The PDK used here is IHP SG13G2 with a modified .lib file: the timing, capacitance and power values were changed, while the .lef, .gds and wire RC files are unchanged. All results below are for the modified .lib, and differ from what the original PDK gives.

`src/rtl/mem_arbiter_2p.sv`:
```
// mem_arbiter_2p: two-client round-robin sequencer for a single-port memory
module mem_arbiter_2p #(
    parameter int AW = 3,
    parameter int DW = 8
) (
    input  logic          clk,
    input  logic          reset,
    input  logic          req0,
    input  logic          we0,
    input  logic [AW-1:0] addr0,
    input  logic [DW-1:0] wdata0,
    output logic          ack0,
    output logic [DW-1:0] rdata0,
    input  logic          req1,
    input  logic          we1,
    input  logic [AW-1:0] addr1,
    input  logic [DW-1:0] wdata1,
    output logic          ack1,
    output logic [DW-1:0] rdata1,
    output logic          mem_op,
    output logic [AW-1:0] mem_addr,
    output logic [DW-1:0] mem_wdata,
    input  logic [DW-1:0] mem_rdata,
    output logic          busy
);
    typedef enum logic [1:0] {IDLE, ISSUE, DONE} state_t;

    state_t        state, state_next;
    logic          owner, owner_next;
    logic          last_gnt, last_next;
    logic          pick;
    logic          op_next, ack0_next, ack1_next;
    logic [AW-1:0] addr_next;
    logic [DW-1:0] wdata_next, rdata0_next, rdata1_next;

    // next-state and next-output decode; last_gnt only moves on a real tie
    always_comb begin
        state_next  = state;
        owner_next  = owner;
        last_next   = last_gnt;
        op_next     = mem_op;
        addr_next   = mem_addr;
        wdata_next  = mem_wdata;
        ack0_next   = 1'b0;
        ack1_next   = 1'b0;
        rdata0_next = rdata0;
        rdata1_next = rdata1;
        pick        = (req0 && req1) ? ~last_gnt : req1;
        case (state)
            IDLE: begin
                if (req0 || req1) begin
                    state_next = ISSUE;
                    owner_next = pick;
                    last_next  = (req0 && req1) ? pick : last_gnt;
                    op_next    = pick ? we1 : we0;
                    addr_next  = pick ? addr1 : addr0;
                    wdata_next = pick ? wdata1 : wdata0;
                end
            end
            ISSUE: begin
                state_next  = DONE;
                op_next     = 1'b0;
                ack0_next   = !owner;
                ack1_next   = owner;
                rdata0_next = (!owner && !mem_op) ? mem_rdata : rdata0;
                rdata1_next = (owner && !mem_op) ? mem_rdata : rdata1;
            end
            DONE:    state_next = IDLE;
            default: state_next = IDLE;
        endcase
    end

    // state and registered outputs; reset abandons any in-flight op
    always_ff @(posedge clk) begin
        if (reset) begin
            state     <= IDLE;
            owner     <= 1'b0;
            last_gnt  <= 1'b1;
            mem_op    <= 1'b0;
            mem_addr  <= '0;
            mem_wdata <= '0;
            ack0      <= 1'b0;
            ack1      <= 1'b0;
            rdata0    <= '0;
            rdata1    <= '0;
            busy      <= 1'b0;
        end else begin
            state     <= state_next;
            owner     <= owner_next;
            last_gnt  <= last_next;
            mem_op    <= op_next;
            mem_addr  <= addr_next;
            mem_wdata <= wdata_next;
            ack0      <= ack0_next;
            ack1      <= ack1_next;
            rdata0    <= rdata0_next;
            rdata1    <= rdata1_next;
            busy      <= state_next != IDLE;
        end
    end
endmodule
```
`config.mk`:
```
export PLATFORM = ihp-sg13g2
export DESIGN_NAME = mem_arbiter_2p
export DESIGN_NICKNAME = d
export VERILOG_FILES = /design/src/rtl/mem_arbiter_2p.sv
export SDC_FILE = /design/constraint.sdc
export NUM_CORES = 1
export LEC_CHECK = 0
export ABC_AREA = 0
export BUFFER_PORTS_ARGS = -buffer_cell sg13g2_buf_2
export CORE_MARGIN = 25
export CORE_UTILIZATION = 55
export DETAILED_ROUTE_END_ITERATION = 6
export LIB_FILES = /design/modified/sg13g2_stdcell_typ_1p20V_25C.lib
export PLACE_DENSITY = 0.87
export SLEW_MARGIN = 20
export SYNTH_ARGS = -nofsm -noshare
export SYNTH_HDL_FRONTEND = slang
export SYNTH_SLANG_ARGS = --single-unit
export TNS_END_PERCENT = 20
```
`constraint.sdc`:
```
create_clock -name clk -period 1.8 [get_ports clk]
set_input_delay 0.18 -clock clk [delete_from_list [all_inputs] [get_ports clk]]
set_output_delay 0.18 -clock clk [all_outputs]
set_load 0.05 [all_outputs]
```
`ihp-sg13g2_excerpts/config.mk`:
```
# Excerpt of ihp-sg13g2/config.mk
# The design's config.mk overrides what is set with ?=.
export DONT_USE_CELLS += \
sg13g2_lgcp_1 \
sg13g2_sighold \
sg13g2_slgcp_1 \
sg13g2_dfrbp_2
export MIN_ROUTING_LAYER    ?= Metal2
export MAX_ROUTING_LAYER    ?= Metal5
```
`ihp-sg13g2_excerpts/tech.lef`:
```
# Excerpt of ihp-sg13g2/lef/sg13g2_tech.lef
LAYER Metal1
  TYPE ROUTING ;
  DIRECTION HORIZONTAL ;
  PITCH 0.42 ;
  WIDTH 0.16 ;
END Metal1
LAYER Metal2
  TYPE ROUTING ;
  DIRECTION VERTICAL ;
  PITCH 0.48 ;
  WIDTH 0.20 ;
END Metal2
LAYER Metal3
  TYPE ROUTING ;
  DIRECTION HORIZONTAL ;
  PITCH 0.42 ;
  WIDTH 0.20 ;
END Metal3
LAYER Metal4
  TYPE ROUTING ;
  DIRECTION VERTICAL ;
  PITCH 0.48 ;
  WIDTH 0.20 ;
END Metal4
LAYER Metal5
  TYPE ROUTING ;
  DIRECTION HORIZONTAL ;
  PITCH 0.42 ;
  WIDTH 0.20 ;
END Metal5
# Excerpt of ihp-sg13g2/lef/sg13g2_stdcell.lef
SITE CoreSite
  CLASS CORE ;
  SIZE 0.48 BY 3.78 ;
END CoreSite
```
`ihp-sg13g2_excerpts/setRC.tcl`:
```
# Excerpt of ihp-sg13g2/setRC.tcl
# kohm/um and pF/um, for estimates until the routed wires are extracted.
set_layer_rc -layer Metal2 -resistance 2.53519E-03 -capacitance 1.69121E-04
set_layer_rc -layer Metal3 -resistance 1.54329E-03 -capacitance 1.82832E-04
set_layer_rc -layer Metal4 -resistance 6.31424E-04 -capacitance 1.66454E-04
set_layer_rc -layer Metal5 -resistance 6.84051E-04 -capacitance 8.57431E-05
set_wire_rc -signal -resistance 2.07259E-03 -capacitance 1.73072E-04
set_wire_rc -clock -resistance 2.48603E-03 -capacitance 1.44812E-04
```
`ihp-sg13g2_excerpts/modified/cells.lib`:
```
/* modified .lib: these are not the original PDK's values */
/* An excerpt, not the whole library; the values are the modified ones that the flow read. Cells:
   for some kinds of gate, the type with the most instances after synthesis (run 1). It also covers
   part of the worst setup path after layout (run 1). Some of that path's arcs have their delay
   table, with only the index points near the path's slews and loads. Where several tables fit an
   arc's edges, the slowest sets its delay; tables that set no delay on this path are left out. The
   other tables are samples, cut to their first index points. Everything else is left out. */
/* /design/modified/sg13g2_stdcell_typ_1p20V_25C.lib (modified) */
library (sg13g2_stdcell_typ_1p20V_25C) {
  delay_model : table_lookup;
  capacitive_load_unit (1,pf);
  leakage_power_unit : "1pW";
  time_unit : "1ns";
  voltage_unit : "1V";
  nom_voltage : 1.2;
  power_lut_template (POWER_7x7ds1) {
    variable_1 : input_transition_time;
    variable_2 : total_output_net_capacitance;
  }
  lu_table_template (TIMING_DELAY_7x7ds1) {
    variable_1 : input_net_transition;
    variable_2 : total_output_net_capacitance;
  }
  power_lut_template (passive_POWER_7x1ds1) {
    variable_1 : input_transition_time;
  }
  cell (sg13g2_a221oi_1) {
    area : 14.5152;
    cell_leakage_power : 104.185;
    pin (Y) {
      direction : "output";
      function : "!((A1*A2)+(B1*B2)+C1)";
      timing () {
        related_pin : "A1";
        timing_sense : negative_unate;
        timing_type : combinational;
        cell_rise (TIMING_DELAY_7x7ds1) {
          index_1 ("0.0186, 0.0966, 0.174");
          index_2 ("0.001, 0.0234");
          values ( \
            "0.116401, 0.335012", \
            "0.147299, 0.368202", \
            "0.168744, 0.393221" \
          );
        }
      }
      internal_power () {
        related_pin : "C1";
        rise_power (POWER_7x7ds1) {
          index_1 ("0.0186, 0.0966");
          index_2 ("0.001, 0.0234, 0.039");
          values ( \
            "0.0030732, 0.00333087, 0.00333172", \
            "0.00295504, 0.00313379, 0.00316231" \
          );
        }
      }
    }
    pin (A1) {
      direction : "input";
      capacitance : 0.00284789;
      rise_capacitance : 0.0028236;
      fall_capacitance : 0.00287218;
    }
    pin (A2) {
      direction : "input";
      capacitance : 0.00288237;
      rise_capacitance : 0.00292873;
      fall_capacitance : 0.00283602;
    }
    pin (B1) {
      direction : "input";
      capacitance : 0.00280755;
      rise_capacitance : 0.00279956;
      fall_capacitance : 0.00281554;
    }
    pin (B2) {
      direction : "input";
      capacitance : 0.00289977;
      rise_capacitance : 0.00296184;
      fall_capacitance : 0.0028377;
    }
    pin (C1) {
      direction : "input";
      capacitance : 0.00274166;
      rise_capacitance : 0.00281604;
      fall_capacitance : 0.00266729;
    }
  }
  cell (sg13g2_and2_1) {
    area : 9.072;
    cell_leakage_power : 122.473;
    pin (X) {
      direction : "output";
      function : "(A*B)";
      timing () {
        related_pin : "A";
        timing_sense : positive_unate;
        timing_type : combinational;
        cell_rise (TIMING_DELAY_7x7ds1) {
          index_1 ("0.0186, 0.0966, 0.174");
          index_2 ("0.001, 0.0234");
          values ( \
            "0.0656345, 0.133731", \
            "0.0975023, 0.166563", \
            "0.118415, 0.188293" \
          );
        }
      }
    }
    pin (A) {
      direction : "input";
      capacitance : 0.00287309;
      rise_capacitance : 0.00287514;
      fall_capacitance : 0.00287104;
    }
    pin (B) {
      direction : "input";
      capacitance : 0.00286582;
      rise_capacitance : 0.00292613;
      fall_capacitance : 0.0028055;
    }
  }
  cell (sg13g2_buf_2) {
    area : 9.072;
    cell_leakage_power : 156.129;
    pin (X) {
      direction : "output";
      function : "A";
      timing () {
        related_pin : "A";
        timing_sense : positive_unate;
        timing_type : combinational;
        cell_rise (TIMING_DELAY_7x7ds1) {
          index_1 ("0.0186, 0.0966, 0.174");
          index_2 ("0.001, 0.0468");
          values ( \
            "0.0538256, 0.121154", \
            "0.0897681, 0.158134", \
            "0.113024, 0.182812" \
          );
        }
      }
    }
    pin (A) {
      direction : "input";
      capacitance : 0.00293357;
      rise_capacitance : 0.00298256;
      fall_capacitance : 0.00288458;
    }
  }
  cell (sg13g2_dfrbpq_1) {
    area : 48.9888;
    cell_leakage_power : 342.046;
    pin (Q) {
      direction : "output";
      function : "IQ";
      timing () {
        related_pin : "CLK";
        timing_sense : non_unate;
        timing_type : rising_edge;
        cell_fall (TIMING_DELAY_7x7ds1) {
          index_1 ("0.0186, 0.0966");
          index_2 ("0.001, 0.0234, 0.039");
          values ( \
            "0.161999, 0.219574, 0.255918", \
            "0.201489, 0.259196, 0.295683" \
          );
        }
      }
    }
    pin (CLK) {
      direction : "input";
      capacitance : 0.00265889;
      rise_capacitance : 0.00285058;
      fall_capacitance : 0.00243526;
      internal_power () {
        rise_power (passive_POWER_7x1ds1) {
          index_1 ("0.0186, 0.0966, 0.174");
          values ( \
            "0.00740136, 0.00714254, 0.00716022" \
          );
        }
      }
    }
    pin (D) {
      direction : "input";
      capacitance : 0.00136284;
      rise_capacitance : 0.00135315;
      fall_capacitance : 0.00137253;
    }
    pin (RESET_B) {
      direction : "input";
      capacitance : 0.00488319;
      rise_capacitance : 0.00489273;
      fall_capacitance : 0.00487524;
    }
    ff (IQ,IQN) {
      clear : "RESET_B'";
      clocked_on : "CLK";
      next_state : "D";
    }
  }
  cell (sg13g2_inv_1) {
    area : 5.4432;
    cell_leakage_power : 68.6735;
    pin (Y) {
      direction : "output";
      function : "!(A)";
      timing () {
        related_pin : "A";
        timing_sense : negative_unate;
        timing_type : combinational;
        cell_rise (TIMING_DELAY_7x7ds1) {
          index_1 ("0.0186, 0.0966");
          index_2 ("0.001, 0.0234, 0.039");
          values ( \
            "0.0193308, 0.0798031, 0.120449", \
            "0.0374434, 0.119736, 0.162001" \
          );
        }
      }
    }
    pin (A) {
      direction : "input";
      capacitance : 0.00369901;
      rise_capacitance : 0.00376577;
      fall_capacitance : 0.00363227;
    }
  }
  cell (sg13g2_mux2_1) {
    area : 18.144;
    cell_leakage_power : 177.364;
    pin (X) {
      direction : "output";
      function : "(!S*A0)+(S*A1)";
      timing () {
        related_pin : "S";
        timing_sense : negative_unate;
        timing_type : combinational;
        when : "(A0 * !A1)";
        cell_fall (TIMING_DELAY_7x7ds1) {
          index_1 ("0.174, 0.3294");
          index_2 ("0.001, 0.0234, 0.039");
          values ( \
            "0.18167, 0.243604, 0.277818", \
            "0.210355, 0.272377, 0.306497" \
          );
        }
      }
      internal_power () {
        related_pin : "S";
        rise_power (POWER_7x7ds1) {
          index_1 ("0.0186, 0.0966");
          index_2 ("0.001, 0.0234, 0.039");
          values ( \
            "0.00853216, 0.00888993, 0.00891578", \
            "0.0084463, 0.00878593, 0.00884082" \
          );
        }
      }
    }
    pin (A0) {
      direction : "input";
      capacitance : 0.00336447;
      rise_capacitance : 0.00341584;
      fall_capacitance : 0.00331308;
    }
    pin (A1) {
      direction : "input";
      capacitance : 0.00349038;
      rise_capacitance : 0.00354155;
      fall_capacitance : 0.00343921;
    }
    pin (S) {
      direction : "input";
      capacitance : 0.00611088;
      rise_capacitance : 0.00616687;
      fall_capacitance : 0.00605488;
    }
  }
  cell (sg13g2_nand2b_1) {
    area : 9.072;
    cell_leakage_power : 84.8879;
    pin (Y) {
      direction : "output";
      function : "!(!A_N*B)";
    }
    pin (A_N) {
      direction : "input";
      capacitance : 0.0027803;
      rise_capacitance : 0.0028174;
      fall_capacitance : 0.0027432;
    }
    pin (B) {
      direction : "input";
      capacitance : 0.00375146;
      rise_capacitance : 0.0038982;
      fall_capacitance : 0.00360473;
    }
  }
  cell (sg13g2_nand2b_2) {
    area : 14.5152;
    pin (Y) {
      direction : "output";
      function : "!(!A_N*B)";
      timing () {
        related_pin : "A_N";
        timing_sense : positive_unate;
        timing_type : combinational;
        cell_fall (TIMING_DELAY_7x7ds1) {
          index_1 ("0.0186, 0.0966");
          index_2 ("0.001, 0.0468");
          values ( \
            "0.0749501, 0.167527", \
            "0.108924, 0.201702" \
          );
        }
      }
    }
    pin (A_N) {
      direction : "input";
      capacitance : 0.0027276;
      rise_capacitance : 0.00276779;
      fall_capacitance : 0.00268743;
    }
    pin (B) {
      direction : "input";
      capacitance : 0.00696342;
      rise_capacitance : 0.00707839;
      fall_capacitance : 0.00684845;
    }
  }
  cell (sg13g2_nor2b_1) {
    area : 9.072;
    cell_leakage_power : 108.114;
    pin (Y) {
      direction : "output";
      function : "!(A+!B_N)";
    }
    pin (A) {
      direction : "input";
      capacitance : 0.00365435;
      rise_capacitance : 0.00374673;
      fall_capacitance : 0.00356198;
    }
    pin (B_N) {
      direction : "input";
      capacitance : 0.00283241;
      rise_capacitance : 0.00287016;
      fall_capacitance : 0.00279467;
    }
  }
  cell (sg13g2_nor3_2) {
    area : 16.3296;
    pin (Y) {
      direction : "output";
      function : "!(A+B+C)";
      timing () {
        related_pin : "C";
        timing_sense : negative_unate;
        timing_type : combinational;
        cell_rise (TIMING_DELAY_7x7ds1) {
          index_1 ("0.0966, 0.174");
          index_2 ("0.0468, 0.078");
          values ( \
            "0.206472, 0.307176", \
            "0.228817, 0.329479" \
          );
        }
      }
    }
    pin (A) {
      direction : "input";
      capacitance : 0.00719961;
      rise_capacitance : 0.00711739;
      fall_capacitance : 0.00728184;
    }
    pin (B) {
      direction : "input";
      capacitance : 0.00718975;
      rise_capacitance : 0.00718769;
      fall_capacitance : 0.0071918;
    }
    pin (C) {
      direction : "input";
      capacitance : 0.00696481;
      rise_capacitance : 0.00717894;
      fall_capacitance : 0.00675067;
    }
  }
  cell (sg13g2_o21ai_1) {
    area : 9.072;
    cell_leakage_power : 84.8488;
    pin (Y) {
      direction : "output";
      function : "!((A1+A2)*B1)";
      timing () {
        related_pin : "A1";
        timing_sense : negative_unate;
        timing_type : combinational;
        cell_rise (TIMING_DELAY_7x7ds1) {
          index_1 ("0.0186, 0.0966, 0.174");
          index_2 ("0.001, 0.0234, 0.039");
          values ( \
            "0.0574837, 0.192319, 0.284646", \
            "0.0819995, 0.220188, 0.312758", \
            "0.0979402, 0.244038, 0.336947" \
          );
        }
      }
    }
    pin (A1) {
      direction : "input";
      capacitance : 0.00350641;
      rise_capacitance : 0.00360275;
      fall_capacitance : 0.00341008;
    }
    pin (A2) {
      direction : "input";
      capacitance : 0.00347422;
      rise_capacitance : 0.00366864;
      fall_capacitance : 0.00327981;
    }
    pin (B1) {
      direction : "input";
      capacitance : 0.00333802;
      rise_capacitance : 0.0034316;
      fall_capacitance : 0.00324443;
    }
  }
  cell (sg13g2_or2_2) {
    area : 10.8864;
    cell_leakage_power : 112.64;
    pin (X) {
      direction : "output";
      function : "(A+B)";
      timing () {
        related_pin : "A";
        timing_sense : positive_unate;
        timing_type : combinational;
        cell_rise (TIMING_DELAY_7x7ds1) {
          index_1 ("0.0186, 0.0966");
          index_2 ("0.001, 0.0468, 0.078");
          values ( \
            "0.0585881, 0.121605, 0.16002", \
            "0.0951474, 0.15884, 0.197241" \
          );
        }
      }
    }
    pin (A) {
      direction : "input";
      capacitance : 0.00351221;
      rise_capacitance : 0.00349545;
      fall_capacitance : 0.00352898;
    }
    pin (B) {
      direction : "input";
      capacitance : 0.00326559;
      rise_capacitance : 0.00334052;
      fall_capacitance : 0.00319064;
    }
  }
  cell (sg13g2_tiehi) {
    area : 7.2576;
    cell_leakage_power : 54.5821;
    pin (L_HI) {
      direction : "output";
      function : "1";
    }
  }
}
```
The following results are with the modified .lib, not the original.
; ---- Word level (Yosys, flattened, before mapping)
; Cells that the tools add are included.
; W data, S select, Z words.
[op_classes]
eq_ne = 2
mux = 8
n_bitwise = 2
n_reduce_logical = 15
[ops]
columns = cell, count
row1 = $mux W8, 1
row2 = $reduce_and A2 Y1, 4
row3 = $pmux W2 S2, 1
row4 = $reduce_bool A2 Y1, 2
row5 = $logic_and A1 B1 Y1, 3
row6 = $mux W1, 3
row7 = $mux W3, 1
row8 = $reduce_and A3 Y1, 1
row9 = $eq A2 B1 Y1 const B, 1
row10 = $logic_not A1 Y1, 2
row11 = $logic_not A2 Y1, 1
row12 = $mux W2, 1
row13 = $ne A2 B2 Y1 const B, 1
row14 = $not A1 Y1, 2
row15 = $pmux W1 S2, 1
row16 = $reduce_or A2 Y1, 1
row17 = $logic_or A1 B1 Y1, 1
[totals]
reg_bits = 35
input_bits = 36
output_inout_bits = 31
word_cells = 38

; ---- Depth between registers and ports, before layout
; Gate-level depths: netlist (run 1).
[logic_depth]
ltp_word = 5
depth_mapped = 5
depth_no_buf = 3

; ---- Least setup slack after synthesis (run 1)
; Ideal clock, no wire load.
[synth_path]
path_type = reg2reg
from = register mem_op
to = register rdata0[0]
arrival_ps = 768
t_required_ps = 1673
setup_slack_ps = 905
path_stages_with_launch = 3
synth_period_minus_slack_ps = 895
cell_sequence = dfrbpq_1 nor3_2 mux2_1
[synth_between]
elab_chain_len = 3
[synth_rtl]
columns = item, line
row1 = start: declaration, 20  ; output logic mem_op,
row2 = start signal: assignment, 91  ; mem_op <= op_next;
row3 = $logic_not A1 Y1, 65  ; rdata0_next = (!owner && !mem_op) ? mem_rdata : rdata0;
row4 = $logic_and A1 B1 Y1, 65
row5 = $reduce_and A2 Y1 (no source line), n/a
row6 = end signal: assignment, 96  ; rdata0 <= rdata0_next;
row7 = end: declaration, 13  ; output logic [DW-1:0] rdata0,
; No other way between the ends.
; A chain may end at the register's enable or synchronous reset.

; ---- Final worst setup path (run 1)
[layout_path]
from = register state[1]
to = register rdata1[7]
[layout_between]
elab_chain_len = 2
[layout_rtl]
columns = item, line
row1 = start: declaration, 28  ; state_t state, state_next;
row2 = start signal: assignment, 88  ; state <= state_next;
row3 = $eq A2 B1 Y1, 49  ; case (state)
row4 = $reduce_and A2 Y1 (no source line), n/a
row5 = end signal: assignment, 97  ; rdata1 <= rdata1_next;
row6 = end: declaration, 19  ; output logic [DW-1:0] rdata1,
; No other way between the ends.

; ---- Cells and area after synthesis (run 1), for the excerpt's cell types
[synth_cell_usage]
columns = cell, count, area_um2
row1 = dfrbpq_1, 35, 1714.6
row2 = a221oi_1, 24, 348.4
row3 = nor2b_1, 24, 217.7
row4 = mux2_1, 16, 290.3
row5 = o21ai_1, 14, 127.0
row6 = inv_1, 14, 76.2
row7 = and2_1, 13, 117.9
row8 = buf_2, 6, 54.4
row9 = nor3_2, 2, 32.7
row10 = or2_2, 2, 21.8
row11 = nand2b_1, 2, 18.1
row12 = nand2b_2, 1, 14.5
row13 = tiehi, 1, 7.3
row14 = other types (11), 22, 203.2
row15 = total, 176, 3244.1

; ---- Slew, load and delay along the final worst setup path (run 1)
; With extracted wires. A load is pins plus wire; the timer also models wire resistance, so a delay can differ from the table's value at that load.
[layout_launch]
path_type = reg2reg
launch_clock_arrival_ns = 0.2147
[layout_arcs]
columns = cell, pins, edges, wire_delay_in_ns, input_transition_ns, fanout, output_load_pF, cell_delay_ns, t_out_ns
row1 = dfrbpq_1, CLK to Q, rise to fall, 0.0000, 0.0388, 4, 0.0174, 0.2143, 0.4289
row2 = nand2b_2, A_N to Y, fall to fall, 0.0002, 0.0643, 7, 0.0420, 0.1776, 0.6068
row3 = nor3_2, C to Y, fall to rise, 0.0004, 0.1272, 8, 0.0687, 0.2850, 0.8922
row4 = mux2_1, S to X, rise to fall, 0.0019, 0.3286, 1, 0.0065, 0.2254, 1.1195
[layout_capture]
arrival_ns = 1.1196
t_required_ns = 1.8904
setup_slack_ns = 0.7708

The following results are with the modified .lib, not the original.
==> results.md, run 1 <==
Setup path:
- The launch instance of the worst register-to-register path is state[1].
- The arrival time of the worst setup path is 1.12 ns.
- The launching instance or port of the critical path is state[1].
- The capture point of the worst path is rdata1[7].
- The peak per-stage delay on the critical path is 0.28 ns.
- The reg2reg setup slack is 0.77 ns.
- Walking the worst path, the cells encountered are nand2b_2 -> nor3_2 -> mux2_1.
- The nature of the critical path endpoint is a flop.
- Counting buffers and inverters, the worst setup path is 3 cells deep.
- The worst setup path is of the flop to flop kind.
- The cell with the largest stage delay on the worst path is sg13g2_nor3_2.
- The launching element type of the critical path is a flop.
- In this run the critical register-to-register path is captured at rdata1[7].
- The critical path contains buffers and inverters numbering 0 combined.
- The data required time of the critical path is 1.89 ns.
- In this run the worst path has a maximum fanout of 8.
- The kind of cell with the highest combined delay along the critical path is simple AND/OR/NAND/NOR gates.
- The number of cells traversed by the worst register-to-register path is 3.

Layout:
- The final net count is 325.
- 0 antenna diodes ended up in the layout.
- The area growth from synthesis to layout is 30.9%.
- Cells with a size suffix above 1 make up 29.5% of the layout.
- The filler cells instantiated in the layout total 242.
- The final design area excluding fillers is 4250 um^2.

Synthesis:
- The distinct cell type count of the synthesized netlist is 24.
- The sequential fraction of the synthesis area is 52.9%.
- Synthesis produced a netlist whose cell count is 176.
- After synthesis the netlist holds a flip-flop and latch count of 35.
- The area share of the largest cell type after synthesis is 52.9%.
- In the post-synthesis netlist, the cell with the most instances is sg13g2_dfrbpq_1.
- The number of warnings reported in the yosys synthesis log is 1.
- Ranked by instance count, the synthesized netlist is headed by 35 x sg13g2_dfrbpq_1, 24 x sg13g2_a221oi_1, 24 x sg13g2_nor2b_1.
- Yosys attributes the largest share of cell area to sg13g2_dfrbpq_1 53%, sg13g2_a221oi_1 11%, sg13g2_mux2_1 8.9%.
- The cell area after synthesis is 3240 um^2.
- The predominant post-synthesis flop cell is sg13g2_dfrbpq_1.
- Summed over all instances, the cell type with the most area after synthesis is sg13g2_dfrbpq_1.
- Averaged over all synthesized cells, the footprint is 18.4 um^2.

Global routing:
- The fraction of Metal2 tracks used by global routing is 18.8%.
- The first-pass GRT wire length is 11400 um.
- The routing usage on Metal4 is 0%.
- After global routing the overflow that remains totals 0.
- Global routing used 6.65% of the available tracks across all layers.
- The number of global-route vias before repair is 1665.
- The pin count of the biggest net entering global routing is 9.
- In the global route stage, Metal3 resource usage came out at 8.97%.
- The initial antenna violation count is 0.
- Metal2 is the most crowded layer.

Clock network:
- The later-pin clock latency in the skew report is 0.22 ns.
- The number of buffers inserted to repair setup after CTS is 0.
- Counting the buffers created by CTS gives 9.
- The worst-case clock buffer depth is 2.
- The clock sink count is 35.
- After clock tree synthesis, the clock-pin slew on the worst setup and hold paths is 0.04 ns.
- The hold buffer count at CTS is 0.
- The clock tree synthesis step divided the H-tree into 3 levels.
- The CTS tree is built.
- The CTS root buffer is sg13g2_buf_4.
- The number of instances resized during post-cts repair is 0.

STA:
- In this run the tightest slew margin relative to its limit is 86.9%.
- The max-fanout violation count is 0.
- For the pin with the worst max-slew slack, the measured transition is 0.329 ns.
- The hold violation count in the final report is 0.
- The shortest clock period the worst path allows after layout is 1.03 ns.
- The smallest setup slack after layout is 0.771 ns.
- Setup violations remaining at the end of the flow were counted as 0.
- After layout, the worst path uses 57.2% of the clock period.
- Based on the critical path, the design can be clocked at up to 972 MHz.
- The final max-slew violation count is 0.
- For the final database, setup skew stands at 0.00393 ns.
- Adding up every negative setup slack in the final design gives 0 ns.
- Setup repair after global routing left no endpoint under its margin.

Floorplanning:
- The initial core utilization is 59.2%.
- The overall die height is 127 um.
- 67 I/O pins were placed.
- The overall die area is 16100 um^2.
- The floorplan die width is 127 um.
- The well-tap cell count is 0.
- After floorplanning, the core was sized to cover 5480 um^2.
- The initialized floorplan defines 19 standard-cell rows.

Route:
- The final routed DRC violation total is 0.
- The pre-antenna-repair detailed-routing pass consisted of 4 iterations.
- The final layout contains routed wiring with a total length of 7260 um.
- In this run the remaining antenna-violating nets after routing total 0.
- In the routed layout, each cell is associated on average with a via count of 5.31.
- In this run, the number of DRC markers left after iteration 0 of detailed routing was 124.
- The via count of the routed design is 1550.
- Dividing the detail-routed wire length by the instance count gives 24.9 um.

Run status:
- The run finished with clean final reports.

Pwr:
- The power per standard cell area is 332 nW/um^2.
- VDD sags by at most 0.00451 V.
- The static power due to leakage is 0.0881 uW.

Flow run:
- The number of violations of the max-capacitance limit is 0.

Worst hold path:
- In this run the worst hold path is classified as primary input to flop.
- The startpoint of the most critical hold path is wdata0[7].

Placement:
- The detailed placement HPWL is 5650 um.
- Timing analysis after detailed placement gives a worst setup slack of 0.608 ns.
- The area after detailed placement is 4070 um^2.
- The congestion estimate from routability-driven global placement came to 0.529.
- In this run the tool buffered the top-level ports with 66 buffer cells.
through the flow:
step	hold WS [ns]	power [uW]	util (%)	cells
3_3_place_gp	0.314	1040	74.2	278
6_report	0.149	1410	77.5	292
3_5_place_dp	0.316	1050	74.2	278
4_1_cts	0.137	1430	77.5	292
5_1_grt	0.129	1490	77.5	292
2_1_floorplan	0.287	969	-	210
power breakdown:
| part | switching [uW] | internal [uW] |
|---|---|---|
| clock network | 188 | 179 |
| registers | 20.4 | 747 |
| logic | 186 | 89.5 |
| total | 395 | 1020 |
kinds of logic after synthesis:
kind of cell           count (synthesis)  synth area share, %
and+or+nand+nor                       55                 16.0
AOI/OAI and AO/OA                     40                 15.2
DFF                                   35                 52.9
buffers and inverters                 29                 6.77
muxes                                 16                 8.95
other                                  1                0.224
registers in the layout, indices dropped and copies added, names as in the netlist:
signal     flops
mem_op         1
rdata1         8
mem_wdata      8
rdata0         8
ack0           1
busy           1
owner          1
ack1           1
mem_addr       3
state          2
last_gnt       1
worst register-to-register path, delay by kind of cell (launching register included):
family	cells	stage delay, ns
DFF	1	0.21
muxes	1	0.23
and+or+nand+nor	2	0.47
how the worst min path moves through the flow:
stage                        end  slack [ns]  cells past startpoint
detailed placement   mem_addr[1]        0.32                      2
CTS                 mem_wdata[7]        0.14                      3
finish              mem_wdata[7]        0.15                      3
global route        mem_wdata[0]        0.13                      3
global placement    mem_wdata[3]        0.31                      2
floorplan                   ack0        0.29                      1
cell usage in the layout, fill, tap and decap left out:
cell type	Yosys	final
sg13g2_dfrbpq_1	35	35
sg13g2_or2_2	2	2
sg13g2_nand3b_1	1	1
sg13g2_tiehi	1	35
sg13g2_and2_1	13	13
sg13g2_a221oi_1	24	24
sg13g2_or3_1	1	1
sg13g2_nor3_2	2	2
sg13g2_nand3_1	1	1
sg13g2_nand2b_1	2	2
sg13g2_o21ai_1	14	14
sg13g2_nand2b_2	1	1
sg13g2_buf_2	6	71
sg13g2_nand2_1	2	2
sg13g2_nor2_1	4	4
sg13g2_buf_1	6	16
sg13g2_mux2_1	16	16
sg13g2_nor3_1	2	2
sg13g2_a21oi_1	2	2
sg13g2_inv_2	1	1
sg13g2_inv_1	14	14
sg13g2_buf_4	1	9
sg13g2_nor2b_1	24	24
layer usage:
layer / up-vias / wire, um
Metal1: 840 / -
Metal2: 680 / 4320
Metal4: 0 / 150
Metal5: - / 0
Metal3: 30 / 2800
final cells by class:
class | count | area [um^2] | area share [%]
clock buffers | 14 | 176 | 4.15
flip-flops and latches | 35 | 1710 | 40.4
multi-input cells | 111 | 1300 | 30.7
repair buffers | 82 | 715 | 16.8
tie cells | 35 | 254 | 5.98
inverters | 15 | 83.5 | 1.97
Power figures use the tool's default switching activity.
==> inputs of run 2 (changes only) <==
--- a/config.mk
+++ b/config.mk
@@ -8,10 +8,10 @@
 export ABC_AREA = 0
 export BUFFER_PORTS_ARGS = -buffer_cell sg13g2_buf_2
 export CORE_MARGIN = 25
-export CORE_UTILIZATION = 55
+export CORE_UTILIZATION = 51
 export DETAILED_ROUTE_END_ITERATION = 6
 export LIB_FILES = /design/modified/sg13g2_stdcell_typ_1p20V_25C.lib
-export PLACE_DENSITY = 0.87
+export PLACE_DENSITY = 0.81
 export SLEW_MARGIN = 20
 export SYNTH_ARGS = -nofsm -noshare
 export SYNTH_HDL_FRONTEND = slang
==> constraint.sdc (replaced) <==
create_clock -name clk -period 1 [get_ports clk]
set_input_delay 0.1 -clock clk [delete_from_list [all_inputs] [get_ports clk]]
set_output_delay 0.1 -clock clk [all_outputs]
set_load 0.05 [all_outputs]
The following results are with the modified .lib, not the original.
==> run 2 against run 1 <==
Compared with the run above: non-clock buffer count is 9 higher; first-iteration DRC count down 36%; clock power is 76% higher; flip-flop and latch count is the same; largest power group unchanged.
==> results.md, run 2 (same netlist as run 1, synthesis figures left out) <==
Floorplanning:
- The overall die height is 130 um (was 127 um).
- The total core area is 5990 um^2 (was 5480 um^2).
- The well-tap cell count is 0 (unchanged).
- The row count was 20 (was 19).
- The count of pins on the block boundary is 67 (unchanged).
- The overall die area is 16800 um^2 (was 16100 um^2).
- The initial core utilization is 54.2% (was 59.2%).
- The floorplan die width is 130 um (was 127 um).

STA:
- The max-fanout violation count is 0 (unchanged).
- The worst max-slew margin expressed relative to the limit came to 93.2% (was 86.9%).
- The worst hold-check slack is 0.0639 ns (was 0.149 ns).
- The aggregate negative setup slack is 0 ns (unchanged).
- Setup repair after global routing missed its margin: false (unchanged).
- The hold violation count in the final report is 0 (unchanged).
- The setup clock skew after layout is 0.00198 ns (was 0.00393 ns).
- The final number of setup-violating endpoints is 0 (unchanged).
- The final max-slew violation count is 0 (unchanged).
- The shortest clock period the worst path allows after layout is 0.922 ns (was 1.03 ns).
- The slew at the pin closest to its max-slew limit came to 0.170 ns (was 0.329 ns).
- The top achievable clock speed was 1080 MHz (was 972 MHz).
- The share of the cycle needed by the critical path after routing was 92.2% (was 57.2%).

Setup path:
- The data required time of the critical path was 1.08 ns (was 1.89 ns).
- The arrival time of the worst setup path was 1.00 ns (was 1.12 ns).
- The nature of the critical path endpoint was a flop (unchanged).
- The largest fanout of any net on the critical path is 8 (unchanged).
- The launching element type of the critical path is a flop (unchanged).
- The kind of critical path is flop to flop (unchanged).
- The reg2reg setup slack was 0.08 ns (was 0.77 ns).

Placement:
- The number of I/O port buffers is 66 (unchanged).
- The routability-driven placement congestion ratio is 0.482 (was 0.529).
- The detailed placement HPWL is 5820 um (was 5650 um).
- The area after detailed placement was 4160 um^2 (was 4070 um^2).

Route:
- The Metal4 wire length is 86 um (was 150 um).
- The number of detailed-routing iterations run before antenna repair is 4 (unchanged).
- The Metal3 wire length is 2750 um (was 2800 um).
- The via count of the routed design was 1543 (was 1550).
- The detailed-route vias per instance is 5.13 (was 5.31).
- The routed length per instance is 23.5 um (was 24.9 um).
- The number of antenna-violating nets in the routed design is 0 (unchanged).
- The final routed DRC violation total is 0 (unchanged).
- The post-route Metal2 wirelength came to 4250 um (was 4320 um).
- The detailed router's first-iteration violation count is 79 (was 124).
- The wire length reported by the detailed router is 7080 um (was 7260 um).

Clock network:
- The clock transition at the registers of the reported paths is 0.04 ns (about the same).
- The clock sink count is 35 (unchanged).
- The worst-case clock buffer depth was 2 (unchanged).
- The CTS root buffer is sg13g2_buf_4 (unchanged).
- The CTS tree is built (unchanged).
- The later-pin clock latency in the skew report is 0.22 ns (about the same).
- The hold buffer count at CTS is 0 (unchanged).
- The total clock buffers created by CTS is 9 (unchanged).
- The level count of the clock H-tree is 3 (unchanged).

Layout:
- The area overhead of the layout relative to synthesis is 34.0% (was 30.9%).
- The sequential cell area was 1710 um^2 (unchanged).
- The final net count came to 334 (was 325).
- Biggest regs: mem_wdata: 8 flops, rdata0: 8 flops, rdata1: 8 flops (unchanged).
- The leading cell type in the layout, fill and taps excluded is sg13g2_buf_2 (unchanged).
- The final design area excluding fillers was 4350 um^2 (was 4250 um^2).
- The area occupied by multi-input gates is 1300 um^2 (about the same).
- Top library cells by usage in the layout, fill and taps aside: 74 x sg13g2_buf_2, 35 x sg13g2_dfrbpq_1, 35 x sg13g2_tiehi, 24 x sg13g2_nor2b_1, 24 x sg13g2_a221oi_1 (was 71 x sg13g2_buf_2, 35 x sg13g2_dfrbpq_1, 35 x sg13g2_tiehi, 24 x sg13g2_nor2b_1, 24 x sg13g2_a221oi_1).
- The fraction of final layout cells sized beyond drive strength 1 came to 31.2% (was 29.5%).
- The diode insertion count for antenna repair was 0 (unchanged).
- The filler cell count was 295 (was 242).

Global routing:
- The number of global-route vias before repair is 1682 (was 1665).
- The initial antenna violation count is 0 (unchanged).
- The total global routing overflow came to 0 (unchanged).
- The overall fraction of global-route tracks in use is 5.86% (was 6.65%).
- The pin count of the biggest net entering global routing was 9 (unchanged).
- The first-pass GRT wire length is 10900 um (was 11400 um).

Flow run:
- The number of violations of the max-capacitance limit is 0 (unchanged).

Pwr:
- The static power due to leakage is 0.108 uW (was 0.0881 uW).
- The post-route total power is 2540 uW (was 1410 uW).
- The power per standard cell area came to 584 nW/um^2 (was 332 nW/um^2).
- The worst-case vdd ir drop is 0.00324 V (was 0.00451 V).

Run status:
- Result of the run: finished, final reports clean (unchanged).

Worst hold path:
- The worst min-delay path class is primary input to flop (unchanged).
run 2: cell types whose count changed in the layout (fill, tap and decap cells not counted):
| cell | change |
|---|---|
| sg13g2_buf_2 | +3 |
| sg13g2_buf_1 | +2 |
| sg13g2_and2_1 | -1 |
| sg13g2_and2_2 | +1 |
| sg13g2_buf_4 | +4 |
run 2: metal layers:
metal   track usage, %  share of wire (%)  vias to the layer above
Metal5               0                  0                        -
Metal4               0                1.2                        0
Metal3            8.44                 39                       23
Metal2            15.8                 60                      660
Metal1               -                  -                      860
run 2: worst max-delay path: stages (launching register included):
cell,delay [ns]
sg13g2_dfrbpq_1,0.22
sg13g2_nand2_1,0.15
sg13g2_buf_4,0.13
sg13g2_a221oi_1,0.17
sg13g2_a221oi_1,0.11
run 2: what timing repair did:
action	in CTS	in global routing
resized for setup	0	1
endpoints found under the setup margin	0	3
setup buffers	0	1
run 2: final cells by class:
type	count	area share, %
Clock buffer	14	4.05
Inverter	15	1.92
Multi-Input combinational cell	111	30.0
Sequential cell	35	39.4
Tie cell	35	5.84
Timing Repair Buffer	91	18.7
run 2: power by group:
group | internal [uW] | switching, uW
Sequential | 1350 | 36.5
Clock | 322 | 324
Combinational | 175 | 337
run 2: final timing paths:
kind | startpoint | endpoint | depth (start not counted)
setup reg to reg | last_gnt | mem_wdata[4] | 4
setup / recovery | last_gnt | mem_wdata[4] | 4
hold / removal | we0 | mem_op | 3
hold reg to reg | mem_wdata[5] | mem_wdata[5] | 2
run 2: stage by stage:
| stage | std cells | setup WS (ns) | util (%) |
|---|---|---|---|
| after floorplan | 210 | 0.105 | - |
| after CTS | 300 | 0.0425 | 72.5 |
| after global routing | 301 | 0.0119 | 72.6 |
| after detailed placement | 286 | 0.0565 | 69.5 |
| after global placement | 286 | 0.0875 | 69.5 |
| final | 301 | 0.0776 | 72.6 |
==> inputs of run 3 (changes only) <==
==> constraint.sdc (replaced) <==
create_clock -name clk -period 1 [get_ports clk]
set_input_delay 0 -clock clk [delete_from_list [all_inputs] [get_ports clk]]
set_output_delay 0 -clock clk [all_outputs]
set_load 0.05 [all_outputs]
The following results are with the modified .lib, not the original.
==> run 3 against run 2 <==
Compared with the run above: combinational power increased by 5.3%; non-clock buffer count increased by 10; sequential power about the same; register-to-register slack improved by 0.02 ns; core utilization increased by 3.5 points; count of clock-buffer cells in the layout unchanged; die area unchanged; worst setup slack improved by 0.023 ns; first-iteration DRC count increased by 30%; largest cell class unchanged; sequential share of layout area decreased by 1.8 points; highest routed layer unchanged; critical path type unchanged; critical endpoint is now mem_wdata[3].
==> results.md, run 3 (same netlist as run 1, synthesis figures left out) <==
STA:
- The worst hold-check slack is 0.0267 ns (was 0.0639 ns).
- The setup clock skew after layout is 0.00239 ns (was 0.00198 ns).
- The max-fanout violation count is 0 (unchanged).
- The hold violation count in the final report came to 0 (unchanged).
- The final max-slew violation count came to 0 (unchanged).
- The share of the cycle needed by the critical path after routing was 89.9% (was 92.2%).
- The top achievable clock speed is 1110 MHz (was 1080 MHz).
- The slew at the pin closest to its max-slew limit is 0.188 ns (was 0.170 ns).
- The shortest clock period the worst path allows after layout is 0.899 ns (was 0.922 ns).
- The aggregate negative setup slack is 0 ns (unchanged).
- Setup repair after global routing missed its margin: false (unchanged).
- The final number of setup-violating endpoints is 0 (unchanged).
- The worst max-slew margin expressed relative to the limit was 92.5% (was 93.2%).

Route:
- The number of detailed-routing iterations run before antenna repair is 4 (unchanged).
- The detailed-route vias per instance was 5.36 (was 5.13).
- The via count of the routed design is 1668 (was 1543).
- The post-route Metal2 wirelength is 4440 um (was 4250 um).
- The detailed router's first-iteration violation count was 103 (was 79).
- The final routed DRC violation total is 0 (unchanged).
- The Metal4 wire length is 417 um (was 86 um).
- The wire length reported by the detailed router is 7620 um (was 7080 um).
- The routed length per instance came to 24.5 um (was 23.5 um).
- The Metal3 wire length came to 2760 um (was 2750 um).
- The number of antenna-violating nets in the routed design is 0 (unchanged).
- The highest signal layer in the routed design is Metal4 (unchanged).

Global routing:
- The overall fraction of global-route tracks in use is 6.41% (was 5.86%).
- The pin count of the biggest net entering global routing is 9 (unchanged).
- The first-pass GRT wire length was 11800 um (was 10900 um).
- The number of global-route vias before repair came to 1758 (was 1682).
- The initial antenna violation count is 0 (unchanged).
- The total global routing overflow is 0 (unchanged).

Setup path:
- The cell with the largest stage delay on the worst path is sg13g2_dfrbpq_1 (unchanged).
- The largest fanout of any net on the critical path was 8 (unchanged).
- The arrival time of the worst setup path was 0.97 ns (was 1.00 ns).
- Cells along the critical path: and2_2 -> buf_2 -> o21ai_1 -> a221oi_1 (was nand2_1 -> buf_4 -> a221oi_1 -> a221oi_1).
- The peak per-stage delay on the critical path is 0.23 ns (was 0.22 ns).
- The nature of the critical path endpoint is a flop (unchanged).
- The data required time of the critical path came to 1.07 ns (was 1.08 ns).
- The launching element type of the critical path is a flop (unchanged).
- The kind of critical path is flop to flop (unchanged).

Pwr:
- The worst-case vdd ir drop is 0.00402 V (was 0.00324 V).
- The power per standard cell area is 566 nW/um^2 (was 584 nW/um^2).
- The static power due to leakage is 0.102 uW (was 0.108 uW).

Floorplanning:
- The well-tap cell count is 0 (unchanged).
- The overall die area was 16800 um^2 (unchanged).
- The row count was 20 (unchanged).
- The overall die height is 130 um (unchanged).
- The count of pins on the block boundary is 67 (unchanged).
- The initial core utilization came to 54.2% (unchanged).
- The floorplan die width is 130 um (unchanged).
- The total core area is 5990 um^2 (unchanged).

Clock network:
- The later-pin clock latency in the skew report was 0.22 ns (about the same).
- The CTS tree is built (unchanged).
- The CTS root buffer is sg13g2_buf_4 (unchanged).
- The level count of the clock H-tree is 3 (unchanged).
- The clock transition at the registers of the reported paths is 0.04 ns (about the same).
- The worst-case clock buffer depth is 2 (unchanged).
- The clock sink count is 35 (unchanged).
- The total clock buffers created by CTS is 9 (unchanged).

Run status:
- Result of the run: finished, final reports clean (unchanged).

Layout:
- The area occupied by multi-input gates came to 1310 um^2 (was 1300 um^2).
- The area overhead of the layout relative to synthesis came to 40.5% (was 34.0%).
- The filler cell count is 271 (was 295).
- Top library cells by usage in the layout, fill and taps aside: 75 x sg13g2_buf_2, 35 x sg13g2_dfrbpq_1, 35 x sg13g2_tiehi, 24 x sg13g2_nor2b_1, 24 x sg13g2_a221oi_1 (was 74 x sg13g2_buf_2, 35 x sg13g2_dfrbpq_1, 35 x sg13g2_tiehi, 24 x sg13g2_nor2b_1, 24 x sg13g2_a221oi_1).
- The leading cell type in the layout, fill and taps excluded was sg13g2_buf_2 (unchanged).
- The diode insertion count for antenna repair is 0 (unchanged).
- The fraction of final layout cells sized beyond drive strength 1 came to 31.2% (about the same).
- The final net count is 344 (was 334).
- The sequential cell area is 1710 um^2 (unchanged).
- Biggest regs: mem_wdata: 8 flops, rdata0: 8 flops, rdata1: 8 flops (unchanged).

Placement:
- The number of I/O port buffers came to 66 (unchanged).
- The routability-driven placement congestion ratio is 0.481 (was 0.482).
- The detailed placement HPWL came to 6020 um (was 5820 um).

Worst hold path:
- The worst min-delay path class is primary input to flop (unchanged).

Flow run:
- The number of violations of the max-capacitance limit came to 0 (unchanged).
run 3: path summary, 6_finish.rpt:
kind	endpoint	slack, ns	startpoint	depth (start not counted)
worst max-delay path	mem_wdata[3]	0.10	last_gnt	4
worst min-delay path	rdata1[0]	0.03	mem_rdata[0]	3
worst max register to register	mem_wdata[3]	0.10	last_gnt	4
worst min register to register	mem_addr[1]	0.32	mem_addr[1]	2
run 3: repair_timing:
item	in CTS	in global routing
setup endpoints to repair	0	4
hold buffers	12	1
gates resized for setup	0	3
setup buffers	0	0
endpoints found under the hold margin	12	1
run 3: where the power goes:
group	internal (uW)	switching, uW	total (uW)
Clock	322	331	653
Sequential	1350	39.2	1380
Combinational	196	343	539
Total	1860	714	2580
run 3: critical path: cells and delay by family (launching register included):
| kind | cells | cell delay [ns] |
|---|---|---|
| AND/OR/NAND/NOR | 1 | 0.16 |
| flip-flops | 1 | 0.23 |
| AO/OA/AOI/OAI | 2 | 0.21 |
| buffers and inverters | 1 | 0.14 |
run 3: stage by stage:
stage / instances / utilization [%] / cell area [um^2] / worst slack [ns] / total power [uW]
after floorplan: 210 / - / 3490 / 0.105 / 1740
after global placement: 284 / 69.5 / 4160 / 0.121 / 1900
after detailed placement: 284 / 69.5 / 4160 / 0.0889 / 1910
after CTS: 310 / 75.7 / 4530 / 0.0690 / 2590
after global routing: 311 / 76.1 / 4560 / 0.00747 / 2720
final: 311 / 76.1 / 4560 / 0.101 / 2580
run 3: area by class of cell:
type	count	share of cell area [%]
Multi-Input combinational cell	111	28.8
Clock buffer	14	3.86
Timing Repair Buffer	101	22.3
Sequential cell	35	37.6
Tie cell	35	5.57
Inverter	15	1.83
run 3: metal layers:
| layer | GRT usage (%) | vias up |
|---|---|---|
| Metal3 | 8.42 | 49 |
| Metal2 | 17.8 | 738 |
| Metal5 | 0 | - |
| Metal4 | 0.556 | 0 |
| Metal1 | - | 881 |
